**src/rtl/axis_pkt_gen_if.sv**
```systemverilog
// AXI4-Stream bundle used between the packet generator and its downstream sink.
interface axis_pkt_gen_if #(
  parameter int DATA_W = 32
) ();
  logic                  tvalid;
  logic [DATA_W-1:0]     tdata;
  logic [DATA_W/8-1:0]   tkeep;
  logic                  tlast;
  logic                  tready;

  modport master (output tvalid, tdata, tkeep, tlast, input tready);
  modport slave  (input tvalid, tdata, tkeep, tlast, output tready);
endinterface

```
**src/rtl/axis_pkt_gen.sv**
```systemverilog
// AXI4-Stream packet generator: fixed packet count, (p + n) mod 256 byte pattern, optional gap.
// Define AXIS_PKT_GEN_THROTTLE_EN to add LFSR-driven TVALID throttling (timing only).
module axis_pkt_gen #(
  parameter int C_TDATA_WIDTH   = 32,
  parameter int C_NUM_PKTS      = 4,
  parameter int C_PKT_LEN_BYTES = 64,
  parameter int C_LEN_STEP      = 0,
  parameter int C_IPG_CYCLES    = 4
) (
  input  logic             ACLK,
  input  logic             ARESETN,
  input  logic             START,
  axis_pkt_gen_if.master   m_axis,
  output logic             LAST_PKT,
  output logic             BUSY,
  output logic             DONE,
  output logic [15:0]      PKT_CNT
);

  localparam int     B        = C_TDATA_WIDTH / 8;
  localparam longint LAST_LEN = longint'(C_PKT_LEN_BYTES)
                              + longint'(C_NUM_PKTS - 1) * longint'(C_LEN_STEP);
  localparam int     GAP_W    = (C_IPG_CYCLES > 0) ? $clog2(C_IPG_CYCLES + 1) : 1;

  if (C_TDATA_WIDTH % 8 != 0 || C_TDATA_WIDTH < 8 || C_TDATA_WIDTH > 512) begin : g_bad_width
    $error("axis_pkt_gen: C_TDATA_WIDTH must be a multiple of 8 in 8..512");
  end
  if (C_NUM_PKTS < 1 || C_NUM_PKTS > 65535 || C_PKT_LEN_BYTES < 1 || C_LEN_STEP < 0
      || C_IPG_CYCLES < 0) begin : g_bad_cfg
    $error("axis_pkt_gen: illegal packet count, length, step or gap");
  end
  if (LAST_LEN > 65535) begin : g_bad_len
    $error("axis_pkt_gen: length of the final packet exceeds 65535 bytes");
  end

  typedef enum logic [1:0] {S_IDLE, S_SEND, S_GAP, S_DONE} state_t;

  state_t             state_q, state_d;
  logic [15:0]        offset_q;    // byte offset of the current beat's lane 0
  logic [15:0]        len_q;       // length of the current packet
  logic [15:0]        pkt_cnt_q;
  logic [GAP_W-1:0]   gap_q;
  logic               last_pkt_q;
  logic               tvalid_c;
  logic               last_beat;
  logic               final_pkt;
  logic               hs;

  assign last_beat = (int'(offset_q) + B) >= int'(len_q);
  assign final_pkt = (pkt_cnt_q == 16'(C_NUM_PKTS - 1));
  assign hs        = tvalid_c && m_axis.tready;

`ifdef AXIS_PKT_GEN_THROTTLE_EN
  // gate_q holds back a beat only while TVALID is already low, so a raised
  // TVALID always survives until its handshake.
  logic [15:0] lfsr_q;
  logic        gate_q;

  always_ff @(posedge ACLK) begin
    if (!ARESETN) begin
      lfsr_q <= 16'hACE1;
      gate_q <= 1'b0;
    end else begin
      lfsr_q <= {lfsr_q[14:0], lfsr_q[15] ^ lfsr_q[13] ^ lfsr_q[12] ^ lfsr_q[10]};
      gate_q <= !tvalid_c && lfsr_q[0];
    end
  end

  assign tvalid_c = (state_q == S_SEND) && !gate_q;
`else
  assign tvalid_c = (state_q == S_SEND);
`endif

  // NOTE: ARESETN is sampled only on the ACLK edge (synchronous reset), and all
  // state here is updated with non-blocking assignments so every register sees
  // pre-edge values of its neighbours.
  always_ff @(posedge ACLK) begin
    if (!ARESETN) state_q <= S_IDLE;
    else          state_q <= state_d;
  end

  // NOTE: the default assignment at the top of each always_comb prevents latches
  // on paths that do not assign every signal.
  always_comb begin
    state_d = state_q;
    unique case (state_q)
      S_IDLE, S_DONE: if (START) state_d = S_SEND;
      S_SEND: begin
        if (hs && last_beat) begin
          if (final_pkt)              state_d = S_DONE;
          else if (C_IPG_CYCLES == 0) state_d = S_SEND;
          else                        state_d = S_GAP;
        end
      end
      S_GAP: if (gap_q == '0) state_d = S_SEND;
      default: state_d = S_IDLE;
    endcase
  end

  always_ff @(posedge ACLK) begin
    if (!ARESETN) begin
      offset_q   <= '0;
      len_q      <= '0;
      pkt_cnt_q  <= '0;
      gap_q      <= '0;
      last_pkt_q <= 1'b0;
    end else begin
      last_pkt_q <= 1'b0;
      unique case (state_q)
        S_IDLE, S_DONE: begin
          if (START) begin
            offset_q  <= '0;
            len_q     <= 16'(C_PKT_LEN_BYTES);
            pkt_cnt_q <= '0;
          end
        end
        S_SEND: begin
          if (hs) begin
            if (last_beat) begin
              offset_q   <= '0;
              len_q      <= len_q + 16'(C_LEN_STEP);
              pkt_cnt_q  <= pkt_cnt_q + 16'd1;
              gap_q      <= GAP_W'(C_IPG_CYCLES - 1);
              last_pkt_q <= final_pkt;
            end else begin
              offset_q <= offset_q + 16'(B);
            end
          end
        end
        S_GAP:   gap_q <= gap_q - 1'b1;
        default: ;
      endcase
    end
  end

  // Beat contents are a pure function of registered state, so they cannot
  // change while a presented beat waits for TREADY.
  always_comb begin
    logic [C_TDATA_WIDTH-1:0] data_c;
    logic [B-1:0]             keep_c;
    int                       lane_off;
    data_c   = '0;
    keep_c   = '0;
    lane_off = 0;
    if (state_q == S_SEND) begin
      for (int i = 0; i < B; i++) begin
        lane_off = int'(offset_q) + i;
        if (lane_off < int'(len_q)) begin
          keep_c[i]        = 1'b1;
          data_c[8*i +: 8] = 8'(int'(pkt_cnt_q) + lane_off);
        end
      end
    end
    m_axis.tvalid = tvalid_c;
    m_axis.tdata  = data_c;
    m_axis.tkeep  = keep_c;
    m_axis.tlast  = (state_q == S_SEND) && last_beat;
    LAST_PKT      = last_pkt_q;
    BUSY          = (state_q == S_SEND) || (state_q == S_GAP);
    DONE          = (state_q == S_DONE);
    PKT_CNT       = pkt_cnt_q;
  end

endmodule

```
**src/flat_wrapper.sv**
```systemverilog
// flat-port wrapper written by rule: the top's interface ports become plain ports
module axis_pkt_gen_flat 
#(
  parameter int C_TDATA_WIDTH   = 32,
  parameter int C_NUM_PKTS      = 4,
  parameter int C_PKT_LEN_BYTES = 64,
  parameter int C_LEN_STEP      = 0,
  parameter int C_IPG_CYCLES    = 4
)
  (ACLK, ARESETN, START, LAST_PKT, BUSY, DONE, PKT_CNT, m_axis_tvalid, m_axis_tdata, m_axis_tkeep, m_axis_tlast, m_axis_tready);
  axis_pkt_gen_if #(.DATA_W(32)) m_axis_i ();
  input  logic ACLK;
  input  logic ARESETN;
  input  logic START;
  output logic LAST_PKT;
  output logic BUSY;
  output logic DONE;
  output logic [15:0] PKT_CNT;
  output wire logic [$bits(m_axis_i.tvalid)-1:0] m_axis_tvalid;
  output wire logic [$bits(m_axis_i.tdata)-1:0] m_axis_tdata;
  output wire logic [$bits(m_axis_i.tkeep)-1:0] m_axis_tkeep;
  output wire logic [$bits(m_axis_i.tlast)-1:0] m_axis_tlast;
  input wire logic [$bits(m_axis_i.tready)-1:0] m_axis_tready;
  assign m_axis_tvalid = m_axis_i.tvalid;
  assign m_axis_tdata = m_axis_i.tdata;
  assign m_axis_tkeep = m_axis_i.tkeep;
  assign m_axis_tlast = m_axis_i.tlast;
  assign m_axis_i.tready = m_axis_tready;
  axis_pkt_gen #(.C_TDATA_WIDTH(C_TDATA_WIDTH), .C_NUM_PKTS(C_NUM_PKTS), .C_PKT_LEN_BYTES(C_PKT_LEN_BYTES), .C_LEN_STEP(C_LEN_STEP), .C_IPG_CYCLES(C_IPG_CYCLES)) u_core (.ACLK(ACLK), .ARESETN(ARESETN), .START(START), .m_axis(m_axis_i), .LAST_PKT(LAST_PKT), .BUSY(BUSY), .DONE(DONE), .PKT_CNT(PKT_CNT));
endmodule
```
**config.mk**
```make
export PLATFORM = asap7
export DESIGN_NAME = axis_pkt_gen_flat
export DESIGN_NICKNAME = d
export VERILOG_FILES = /design/src/rtl/axis_pkt_gen_if.sv /design/src/rtl/axis_pkt_gen.sv /design/src/flat_wrapper.sv
export SDC_FILE = /design/constraint.sdc
export NUM_CORES = 1
export LEC_CHECK = 0
export BUFFER_PORTS_ARGS = -buffer_cell BUFx2_ASAP7_75t_R
export CORE_MARGIN = 1
export CORE_UTILIZATION = 40
export CORNER = BC
export DETAILED_ROUTE_END_ITERATION = 10
export PLACE_DENSITY_LB_ADDON = 0.3
export REMOVE_ABC_BUFFERS = 1
export SYNTH_ARGS = -nofsm -noshare
export SYNTH_HDL_FRONTEND = slang
export SYNTH_SLANG_ARGS = --single-unit
export TNS_END_PERCENT = 10
```
**constraint.sdc**
```tcl
# times in ps, capacitances in fF
create_clock -name ACLK -period 214 [get_ports ACLK]
set_clock_uncertainty 5 [all_clocks]
set_input_delay 10.7 -clock ACLK [delete_from_list [all_inputs] [get_ports ACLK]]
set_output_delay 10.7 -clock ACLK [all_outputs]
set_load 10 [all_outputs]
```
# Word level (Yosys, flattened, before mapping)

Index checks and enable logic that the tools add are counted.
Widths: inputs -> output; s select.

Memories: 0
Bits in registers: 39
RAM bits: 0
ROM bits: 0
Bits in latches: 0
Output and inout bits: 57

Mux-type cells: 25
Reductions and logical operators: 15
Div/mod/pow operators: 0
Magnitude comparators: 5
Multiply operators: 0
$add $sub $neg: 11
Bitwise operators: 0
Equal/unequal tests: 9
Shift operators: 0

Operator list:

| kind                  | number |
|---|---|
| $mux 16               | 5 |
| $pmux 16 s2           | 2 |
| $lt 17x7->1           | 3 |
| $add 16x2->17 const B | 2 |
| $add 8x8->8           | 4 |
| $ge 32x8->1           | 1 |
| $mux 32               | 1 |
| $mux 8                | 4 |
| $add 16x1->17 const B | 1 |
| $add 16x3->17 const B | 1 |
| $add 16x1->16 const B | 1 |
| $add 16x3->16 const B | 1 |
| $eq 16x2->1 const B   | 1 |
| $lt 16x7->1           | 1 |
| $reduce_and 3->1      | 3 |
| $ne 2x2->1 const B    | 4 |
| $reduce_and 4->1      | 2 |
| $mux 2                | 3 |
| $mux 3                | 2 |
| $pmux 2 s3            | 1 |
| $pmux 3 s2            | 1 |
| $mux 1                | 5 |
| $eq 2x2->1 const B    | 2 |
| $mux 4                | 1 |
| other kinds (10)      | 13 |

# Logic depth before layout (Yosys ltp)

Gate-level depths: netlist of run 1.

Depth after elaboration: 5
Gate-level depth with buffers: 9

# Worst setup path after synthesis of run 1

OpenSTA, ideal clock, no wires.

Path type: register to output
Start: register u_core.pkt_cnt_q[2] (netlist: u_core.PKT_CNT[2])
End: output m_axis_tdata[14]
Slack: -45.2 ps
Buffers on the path: 1
Required time: 198.3 ps
Stages on the path, launching flop included: 9
Data arrival time: 243.5 ps
Cell sequence: DFFHQNx1 > BUFx2 > INVx1 > FAx1 > INVx1 > FAx1 > OA21x2 > XNOR2x2 > AND2x2

Longest elaborated chain between the ends: 3

RTL lines:

| element                | line                | text |
|---|---|---|
| start, declared        | axis_pkt_gen.sv:41  | `logic [15:0] pkt_cnt_q;` |
| start signal, assigned | axis_pkt_gen.sv:122 | `pkt_cnt_q <= pkt_cnt_q + 16'd1;` |
| $add 8x8->8            | axis_pkt_gen.sv:150 | `data_c[8*i +: 8] = 8'(int'(pkt_cnt_q) + lane_off);` |
| $mux 8                 | axis_pkt_gen.sv:148 | `if (lane_off < int'(len_q)) begin` |
| $mux 32                | axis_pkt_gen.sv:145 | `if (state_q == S_SEND) begin` |
| end, declared          | flat_wrapper.sv:20  | `output wire logic [$bits(m_axis_i.tdata)-1:0] m_axis_tdata;` |

Every way passes these cells.

# Final worst setup path of run 1

Start: register u_core.pkt_cnt_q[1] (netlist: u_core.PKT_CNT[1])
End: output m_axis_tdata[14]

The elaborated chain is that of the path after synthesis.

==> load_flow_metrics.sql, run 1 <==
INSERT INTO impl_metrics (metric_group, metric, value, unit) VALUES
('clocking', 'clock_latency_on_the_worst_skew_pair', '39', 'ps'),
('timing', 'setup_violations', '36', ''),
('finish', 'areaGrowthSynthToFinish', '36.4', '%'),
('flow_run', 'max-cap-violations', '0', ''),
('critical_path', 'crit_slowest_cell', 'DFFHQNx1', ''),
('critical_path', 'path_common_cell', 'FAx1', ''),
('outcome', 'run_status', 'complete, but fails checks', ''),
('finish', 'highest_count_cells_in_the_layout_ignoring_fill_and_taps', 'BUFx3, BUFx6f, BUFx2', ''),
('synth', 'synth_warnings', '1', ''),
('floorplan', 'num_rows', '33', ''),
('worst_hold_path', 'hold_path.startpoint', 'START', ''),
('clocking', 'clock_sinks', '27', ''),
('finish', 'num_antenna_cells', '0', ''),
('drt', 'route.detailed.wl_per_inst', '1.53', 'microns'),
('power', 'power.net_switching', '162', 'uW'),
('finish', 'design.final.nets', '385', ''),
('finish', 'final_standard_cell_area_without_fillers', '45.1', 'sq um'),
('power', 'power_switching_share', '0.334', ''),
('placed_design', 'port_buffers', '60', ''),
('power', 'static-leakage-power', '0.0379', 'uW'),
('power', 'combPwrFrac', '0.348', ''),
('drt', 'post-route-drc-count', '0', ''),
('global_route', 'wire_length_of_the_first_global_routing_pass', '1110', 'microns'),
('clocking', 'max-clock-path-buffers', '2', ''),
('power', 'power.share.sequential', '0.426', ''),
('power', 'power.ir.vdd_worst', '4.58', 'mV'),
('worst_hold_path', 'whs_endpoint', 'u_core.len_q[6]', ''),
('critical_path', 'setup_crit_end_kind', 'primary output', ''),
('finish', 'fillers', '453', ''),
('critical_path', 'path_delay_family', 'flip-flops', ''),
('drt', 'route.final.wire_length', '675', 'microns'),
('timing', 'fmax', '3990', 'MHz'),
('global_route', 'globalRouteTotalUtil', '0.0678', ''),
('floorplan', 'dieWidth', '11.1', 'microns'),
('floorplan', 'chip_height', '11.1', 'microns'),
('critical_path', 'cp_cell_sequence', 'NOR2x1 > FAx1 > INVx1 > FAx1 > OA21x2 > XNOR2x2 > AND2x4 > BUFx6f', ''),
('timing', 'report.final.hold_viol_count', '0', ''),
('synth', 'synthDistinctLibCells', '31', ''),
('synth', 'synth_area_per_cell', '0.116', 'sq um'),
('timing', 'maxSlewHeadroom', '0.863', ''),
('critical_path', 'worst_setup_path_start_kind', 'flop', ''),
('timing', 'tightestPinTransition', '43.9', 'ps'),
('floorplan', 'die_area', '123', 'sq um'),
('synth', 'postSynthCellCount', '284', ''),
('finish', 'drive_above_1_share', '0.582', ''),
('placed_design', 'gp_congestion', '0.549', ''),
('critical_path', 'critical_path.max_fanout', '2', ''),
('placed_design', 'placed_cell_area', '41.5', 'sq um'),
('synth', 'yosysSeqAreaShare', '0.238', ''),
('drt', 'vias', '2647', ''),
('critical_path', 'cp_slowest_stage_delay', '45', 'ps'),
('critical_path', 'r2r_setup_slack', '0.3', 'ps'),
('clocking', 'cts_inserted_buffers', '3', ''),
('power', 'clock_power_share', '0.226', ''),
('worst_hold_path', 'holdPathStages', '4', ''),
('placed_design', 'dp_hpwl', '557', 'microns'),
('critical_path', 'category_of_the_critical_setup_timing_path', 'flop to primary output', ''),
('timing', 'timing.final.crit_share', '1.17', ''),
('global_route', 'first_global_vias', '2526', ''),
('worst_hold_path', 'holdCritPathClass', 'input port to flop', ''),
('finish', 'layout_commonest_cell', 'BUFx3', ''),
('critical_path', 'start_of_the_worst_register_to_register_path', 'u_core.offset_q[4]', ''),
('clocking', 'tritoncts', 'built', ''),
('timing', 'final.min_clock_period', '250', 'ps'),
('finish', 'utilization', '0.561', ''),
('drt', 'detail_route.first_pass.iterations', '4', ''),
('outcome', 'failing_checks', 'negative setup slack', ''),
('drt', 'postRouteAntennaNets', '0', ''),
('timing', 'timing.final.max_slew_violations', '0', ''),
('critical_path', 'critPathArrivalTime', '235', 'ps'),
('timing', 'setup_ws', '-36.4', 'ps');
[metal layers]
| layer | part of all wire | track usage | routed length [microns] | vias to the layer above |
|---|---|---|---|---|
| M7 | 0 | 0 | 0 | - |
| M6 | 0 | 0 | 0 | 0 |
| M5 | 0.031 | 0.0198 | 21 | 0 |
| M4 | 0.074 | 0.0191 | 50 | 28 |
| M3 | 0.50 | 0.145 | 338 | 119 |
| M2 | 0.39 | 0.143 | 265 | 1403 |
| M1 | - | - | - | 1097 |
[per-stage QoR]
step / instances / setup slack (ps) / power [uW] / hold WS [ps]
6_report: 442 / -36.4 / 486 / 1.24
5_1_grt: 442 / -44.7 / 499 / 0.942
4_1_cts: 441 / -36.3 / 487 / 0.309
3_5_place_dp: 430 / 1.37 / 370 / 31.9
3_3_place_gp: 430 / 2.08 / 370 / 31.9
2_1_floorplan: 261 / -128 / 328 / 5.16
[cells in the mapped netlist]
library cell,instances,share of area
OR5x1,2,0.0071
XNOR2x2,18,0.087
OR2x2,7,0.019
NAND2x2,1,0.0044
DFFHQNx1,27,0.24
OR3x1,17,0.045
AO21x2,1,0.0031
AO21x1,15,0.040
AOI21x1,4,0.014
NOR2x1,15,0.040
OAI21x1,7,0.025
BUFx4f,1,0.0035
INVx2,1,0.0018
OA211x2,7,0.025
AND2x2,32,0.085
BUFx2,14,0.031
AND5x1,5,0.018
AND3x1,13,0.034
INVx3,2,0.0044
BUFx6f,2,0.0088
BUFx3,6,0.016
MAJx2,8,0.032
NAND2x1,7,0.019
FAx1,4,0.025
AND2x4,2,0.0088
OA21x2,7,0.022
INVx1,35,0.046
OR4x1,5,0.015
XOR2x2,12,0.058
AND4x1,5,0.015
AOI211x1,2,0.011
[power groups by stage]
stage | clock network, uW | logic, uW | registers [uW]
after floorplan | 0 | 109 | 219
after global placement | 0 | 156 | 214
after detailed placement | 0 | 156 | 214
after CTS | 112 | 168 | 207
after global routing | 116 | 175 | 207
final | 110 | 169 | 207
[kinds of logic (layout without fill, tap and decap cells)]
kind of cell | count (synthesis) | count (layout) | share of synthesized area
xor+xnor | 30 | 30 | 0.146
flops | 27 | 27 | 0.238
buf+inv | 61 | 153 | 0.112
fa+ha+maj | 12 | 12 | 0.0565
compound gates | 43 | 43 | 0.139
simple gates | 111 | 111 | 0.310
[layout make-up]
type / count / area (sq um) / share of cell area
multi-input cells: 196 / 21.7 / 0.480
repair buffers: 111 / 11.3 / 0.251
flip-flops and latches: 27 / 7.90 / 0.175
well taps: 66 / 1.92 / 0.0427
inverters: 38 / 1.82 / 0.0404
clock buffers: 4 / 0.452 / 0.0100
[worst reg2reg max path: stages (launching register included)]
cell and delay (ps):
DFFHQNx1 45, BUFx3 17, OR4x1 25, AND2x4 17
NAND2x1 9, AND5x1 42, AND5x1 34, AO21x1 12
[repair_timing]
action,CTS,global route
endpoints found under the hold margin,10,0
endpoints found under the setup margin,36,47
hold buffers,3,0
resized for setup,100,3
setup buffers,4,1
pin swaps,24,5
[sequential cells by signal, indices dropped and copies added, names as in the netlist]
name             cells
u_core.LAST_PKT      1
u_core.PKT_CNT      16
u_core.gap_q         3
u_core.len_q         1
u_core.offset_q      4
u_core.state_q       2
[how the worst max path moves through the flow]
stage                       endpoint  slack (ps)  cells past startpoint
global route        m_axis_tdata[14]         -45                      8
global placement    m_axis_tdata[31]           2                      9
floorplan            m_axis_tdata[7]        -128                      4
finish              m_axis_tdata[14]         -36                      8
detailed placement  m_axis_tdata[14]           1                      8
CTS                 m_axis_tdata[14]         -36                      8
Note: power is estimated with default switching activity, not from simulation.
==> run 2, diff against run 1 <==
--- a/config.mk
+++ b/config.mk
@@ -7,11 +7,13 @@
 export LEC_CHECK = 0
 export BUFFER_PORTS_ARGS = -buffer_cell BUFx2_ASAP7_75t_R
 export CORE_MARGIN = 1
-export CORE_UTILIZATION = 40
+export CORE_UTILIZATION = 51
 export CORNER = BC
+export CTS_BUF_LIST = BUFx8_ASAP7_75t_R
 export DETAILED_ROUTE_END_ITERATION = 10
 export PLACE_DENSITY_LB_ADDON = 0.3
 export REMOVE_ABC_BUFFERS = 1
+export SETUP_SLACK_MARGIN = 30.0
 export SYNTH_ARGS = -nofsm -noshare
 export SYNTH_HDL_FRONTEND = slang
 export SYNTH_SLANG_ARGS = --single-unit
==> load_flow_metrics.sql, run 2 (synthesis gave the netlist of run 1 again) <==
INSERT INTO impl_metrics (metric_group, metric, value, unit) VALUES
('clocking', 'max-clock-path-buffers', '2', ''),
('clocking', 'cts.reportedPaths.clkPinSlew', '14', 'ps'),
('placed_design', 'place_worst_setup_slack', '-2.56', 'ps'),
('flow_run', 'max-cap-violations', '0', ''),
('drt', 'avgViaCountPerCell', '6.02', ''),
('placed_design', 'gp_congestion', '0.554', ''),
('finish', 'design.final.nets', '385', ''),
('worst_hold_path', 'holdCritPathClass', 'input port to flop', ''),
('worst_hold_path', 'hold_path.startpoint', 'START', ''),
('finish', 'highest_count_cells_in_the_layout_ignoring_fill_and_taps', 'BUFx3, BUFx6f, INVx1', ''),
('timing', 'setup_ws', '-33.4', 'ps'),
('timing', 'final.min_clock_period', '247', 'ps'),
('critical_path', 'reg2reg_depth', '6', ''),
('floorplan', 'initial_utilization', '0.528', ''),
('floorplan', 'dieWidth', '10.1', 'microns'),
('timing', 'whs', '7.04', 'ps'),
('power', 'power.share.sequential', '0.410', ''),
('drt', 'route.final.wire_length', '677', 'microns'),
('drt', 'vias', '2614', ''),
('finish', 'seq_area', '7.92', 'sq um'),
('drt', 'route.detailed.wl_per_inst', '1.56', 'microns'),
('global_route', 'first_global_vias', '2562', ''),
('power', 'power.net_switching', '166', 'uW'),
('critical_path', 'cp_slowest_stage_delay', '42', 'ps'),
('power', 'power.ir.vdd_worst', '4.36', 'mV'),
('critical_path', 'start_of_the_worst_register_to_register_path', 'u_core.offset_q[2]', ''),
('floorplan', 'num_rows', '29', ''),
('power', 'combPwrFrac', '0.343', ''),
('global_route', 'globalRouteTotalUtil', '0.0843', ''),
('power', 'static-leakage-power', '0.0383', 'uW'),
('drt', 'postRouteAntennaNets', '0', ''),
('finish', 'finalNonFillerCells', '434', ''),
('floorplan', 'chip_height', '10.1', 'microns'),
('timing', 'maxSlewHeadroom', '0.874', ''),
('finish', 'multiInputGateArea', '21.8', 'sq um'),
('critical_path', 'critical_path.max_fanout', '2', ''),
('timing', 'timing.final.max_slew_violations', '0', ''),
('timing', 'tightestPinTransition', '40.4', 'ps'),
('clocking', 'cts_inserted_buffers', '3', ''),
('critical_path', 'path_delay_family', 'adder cells', ''),
('timing', 'report.final.hold_viol_count', '0', ''),
('critical_path', 'r2r_setup_slack', '3', 'ps'),
('placed_design', 'place_inst', '424', ''),
('finish', 'drive_above_1_share', '0.590', ''),
('critical_path', 'cp.required', '198', 'ps'),
('power', 'power_switching_share', '0.327', ''),
('power', 'power_report.internal_total', '341', 'uW'),
('drt', 'detail_route.first_pass.iterations', '4', ''),
('critical_path', 'reg2reg_to', 'u_core.PKT_CNT[11]', ''),
('timing', 'grt_setup_unrepaired', 'true', ''),
('timing', 'timing.final.crit_share', '1.16', ''),
('clocking', 'clock_sinks', '27', ''),
('critical_path', 'category_of_the_critical_setup_timing_path', 'flop to primary output', ''),
('critical_path', 'setup_crit_end_kind', 'primary output', ''),
('timing', 'fmax', '4040', 'MHz'),
('drt', 'post-route-drc-count', '0', ''),
('clocking', 'tritoncts', 'built', ''),
('global_route', 'grt_start_max_net_pins', '19', ''),
('worst_hold_path', 'whs_endpoint', 'u_core.len_q[6]', ''),
('global_route', 'global_route.overflow_total', '0', ''),
('critical_path', 'critPathArrivalTime', '232', 'ps'),
('placed_design', 'dp_hpwl', '544', 'microns'),
('clocking', 'cts_root_buf', 'BUFx8', ''),
('critical_path', 'cp_cell_sequence', 'NOR2x1 > FAx1 > INVx1 > FAx1 > OA21x2 > XNOR2x2 > AND2x4 > BUFx12f', ''),
('worst_hold_path', 'holdPathStages', '4', ''),
('floorplan', 'placeableCoreArea', '62.6', 'sq um'),
('clocking', 'clock_latency_on_the_worst_skew_pair', '36', 'ps'),
('clocking', 'ctsHtreeMaxLevel', '1', ''),
('finish', 'num_antenna_cells', '0', ''),
('critical_path', 'worst_setup_path_start_kind', 'flop', ''),
('critical_path', 'path_buf_inv', '2', ''),
('floorplan', 'die_area', '101', 'sq um'),
('global_route', 'wire_length_of_the_first_global_routing_pass', '1110', 'microns'),
('power', 'clock_power_share', '0.247', ''),
('finish', 'areaGrowthSynthToFinish', '37.0', '%'),
('finish', 'largest_register_ffs', '16', ''),
('floorplan', 'ios', '61', ''),
('finish', 'fillers', '316', ''),
('timing', 'setup_violations', '22', ''),
('power', 'power_density', '11200', 'nW/um^2'),
('placed_design', 'port_buffers', '60', ''),
('drt', 'first_iter_violations', '29', ''),
('outcome', 'failing_checks', 'negative setup slack', ''),
('critical_path', 'crit_slowest_cell', 'DFFHQNx1', ''),
('critical_path', 'path_common_cell', 'FAx1', ''),
('finish', 'layout_commonest_cell', 'BUFx3', ''),
('outcome', 'run_status', 'complete, but fails checks', '');
==> run 2: worst max path at each step <==
stage | start | slack [ps] | endpoint | cells past startpoint
3_3_place_gp | u_core.PKT_CNT[1] | 2 | m_axis_tdata[31] | 9
2_1_floorplan | u_core.state_q[1] | -128 | m_axis_tdata[7] | 4
4_1_cts | u_core.PKT_CNT[1] | -34 | m_axis_tdata[14] | 8
3_5_place_dp | u_core.offset_q[2] | -3 | m_axis_tdata[14] | 8
5_1_grt | u_core.PKT_CNT[1] | -40 | m_axis_tdata[14] | 8
6_report | u_core.PKT_CNT[1] | -33 | m_axis_tdata[14] | 8
==> run 2: per-layer routing <==
| metal | wire (microns) | share of wire | up-vias | GRT usage |
|---|---|---|---|---|
| M1 | - | - | 1097 | - |
| M2 | 241 | 0.36 | 1360 | 0.163 |
| M3 | 356 | 0.53 | 124 | 0.193 |
| M4 | 55 | 0.081 | 33 | 0.0233 |
| M5 | 24 | 0.035 | 0 | 0.0238 |
| M6 | 0 | 0 | 0 | 0 |
| M7 | 0 | 0 | - | 0 |
==> run 2: what timing repair did <==
action	CTS	global route
resized for setup	104	11
setup buffers	2	1
pin swaps	27	17
cloned	0	0
setup endpoints to repair	59	60
hold buffers	3	0
hold endpoints to repair	9	0
==> run 2: layout make-up <==
cell class / count / share of cell area
clock inverter: 1 / 0.000966
inverter: 38 / 0.0399
clock buffer: 3 / 0.0116
sequential: 27 / 0.175
multi-input combinational: 196 / 0.481
tap: 58 / 0.0374
timing repair buffer: 111 / 0.254
==> run 2: metrics by stage <==
step           instance area [sq um]  total power, uW  setup TNS (ps)   util
6_report                        45.3              507            -338  0.723
2_1_floorplan                   31.1              328           -3016      -
3_3_place_gp                    41.2              369               0  0.659
4_1_cts                         44.9              506            -334  0.717
5_1_grt                         45.3              517            -493  0.723
3_5_place_dp                    41.2              370           -2.66  0.659
==> run 2: worst register-to-register path, delay by kind of cell, from the launching register on <==
| kind | cells | stage delay (ps) |
|---|---|---|
| AND/OR/NAND/NOR | 5 | 143 |
| flip-flops | 1 | 44 |
| AO/OA/AOI/OAI | 1 | 12 |
==> run 2: power groups by stage <==
stage / registers [uW] / clock network, uW / logic [uW]
after floorplan: 219 / 0 / 109
after global placement: 214 / 0 / 155
after detailed placement: 214 / 0 / 156
after CTS: 208 / 126 / 172
after global routing: 208 / 130 / 179
final: 208 / 125 / 174
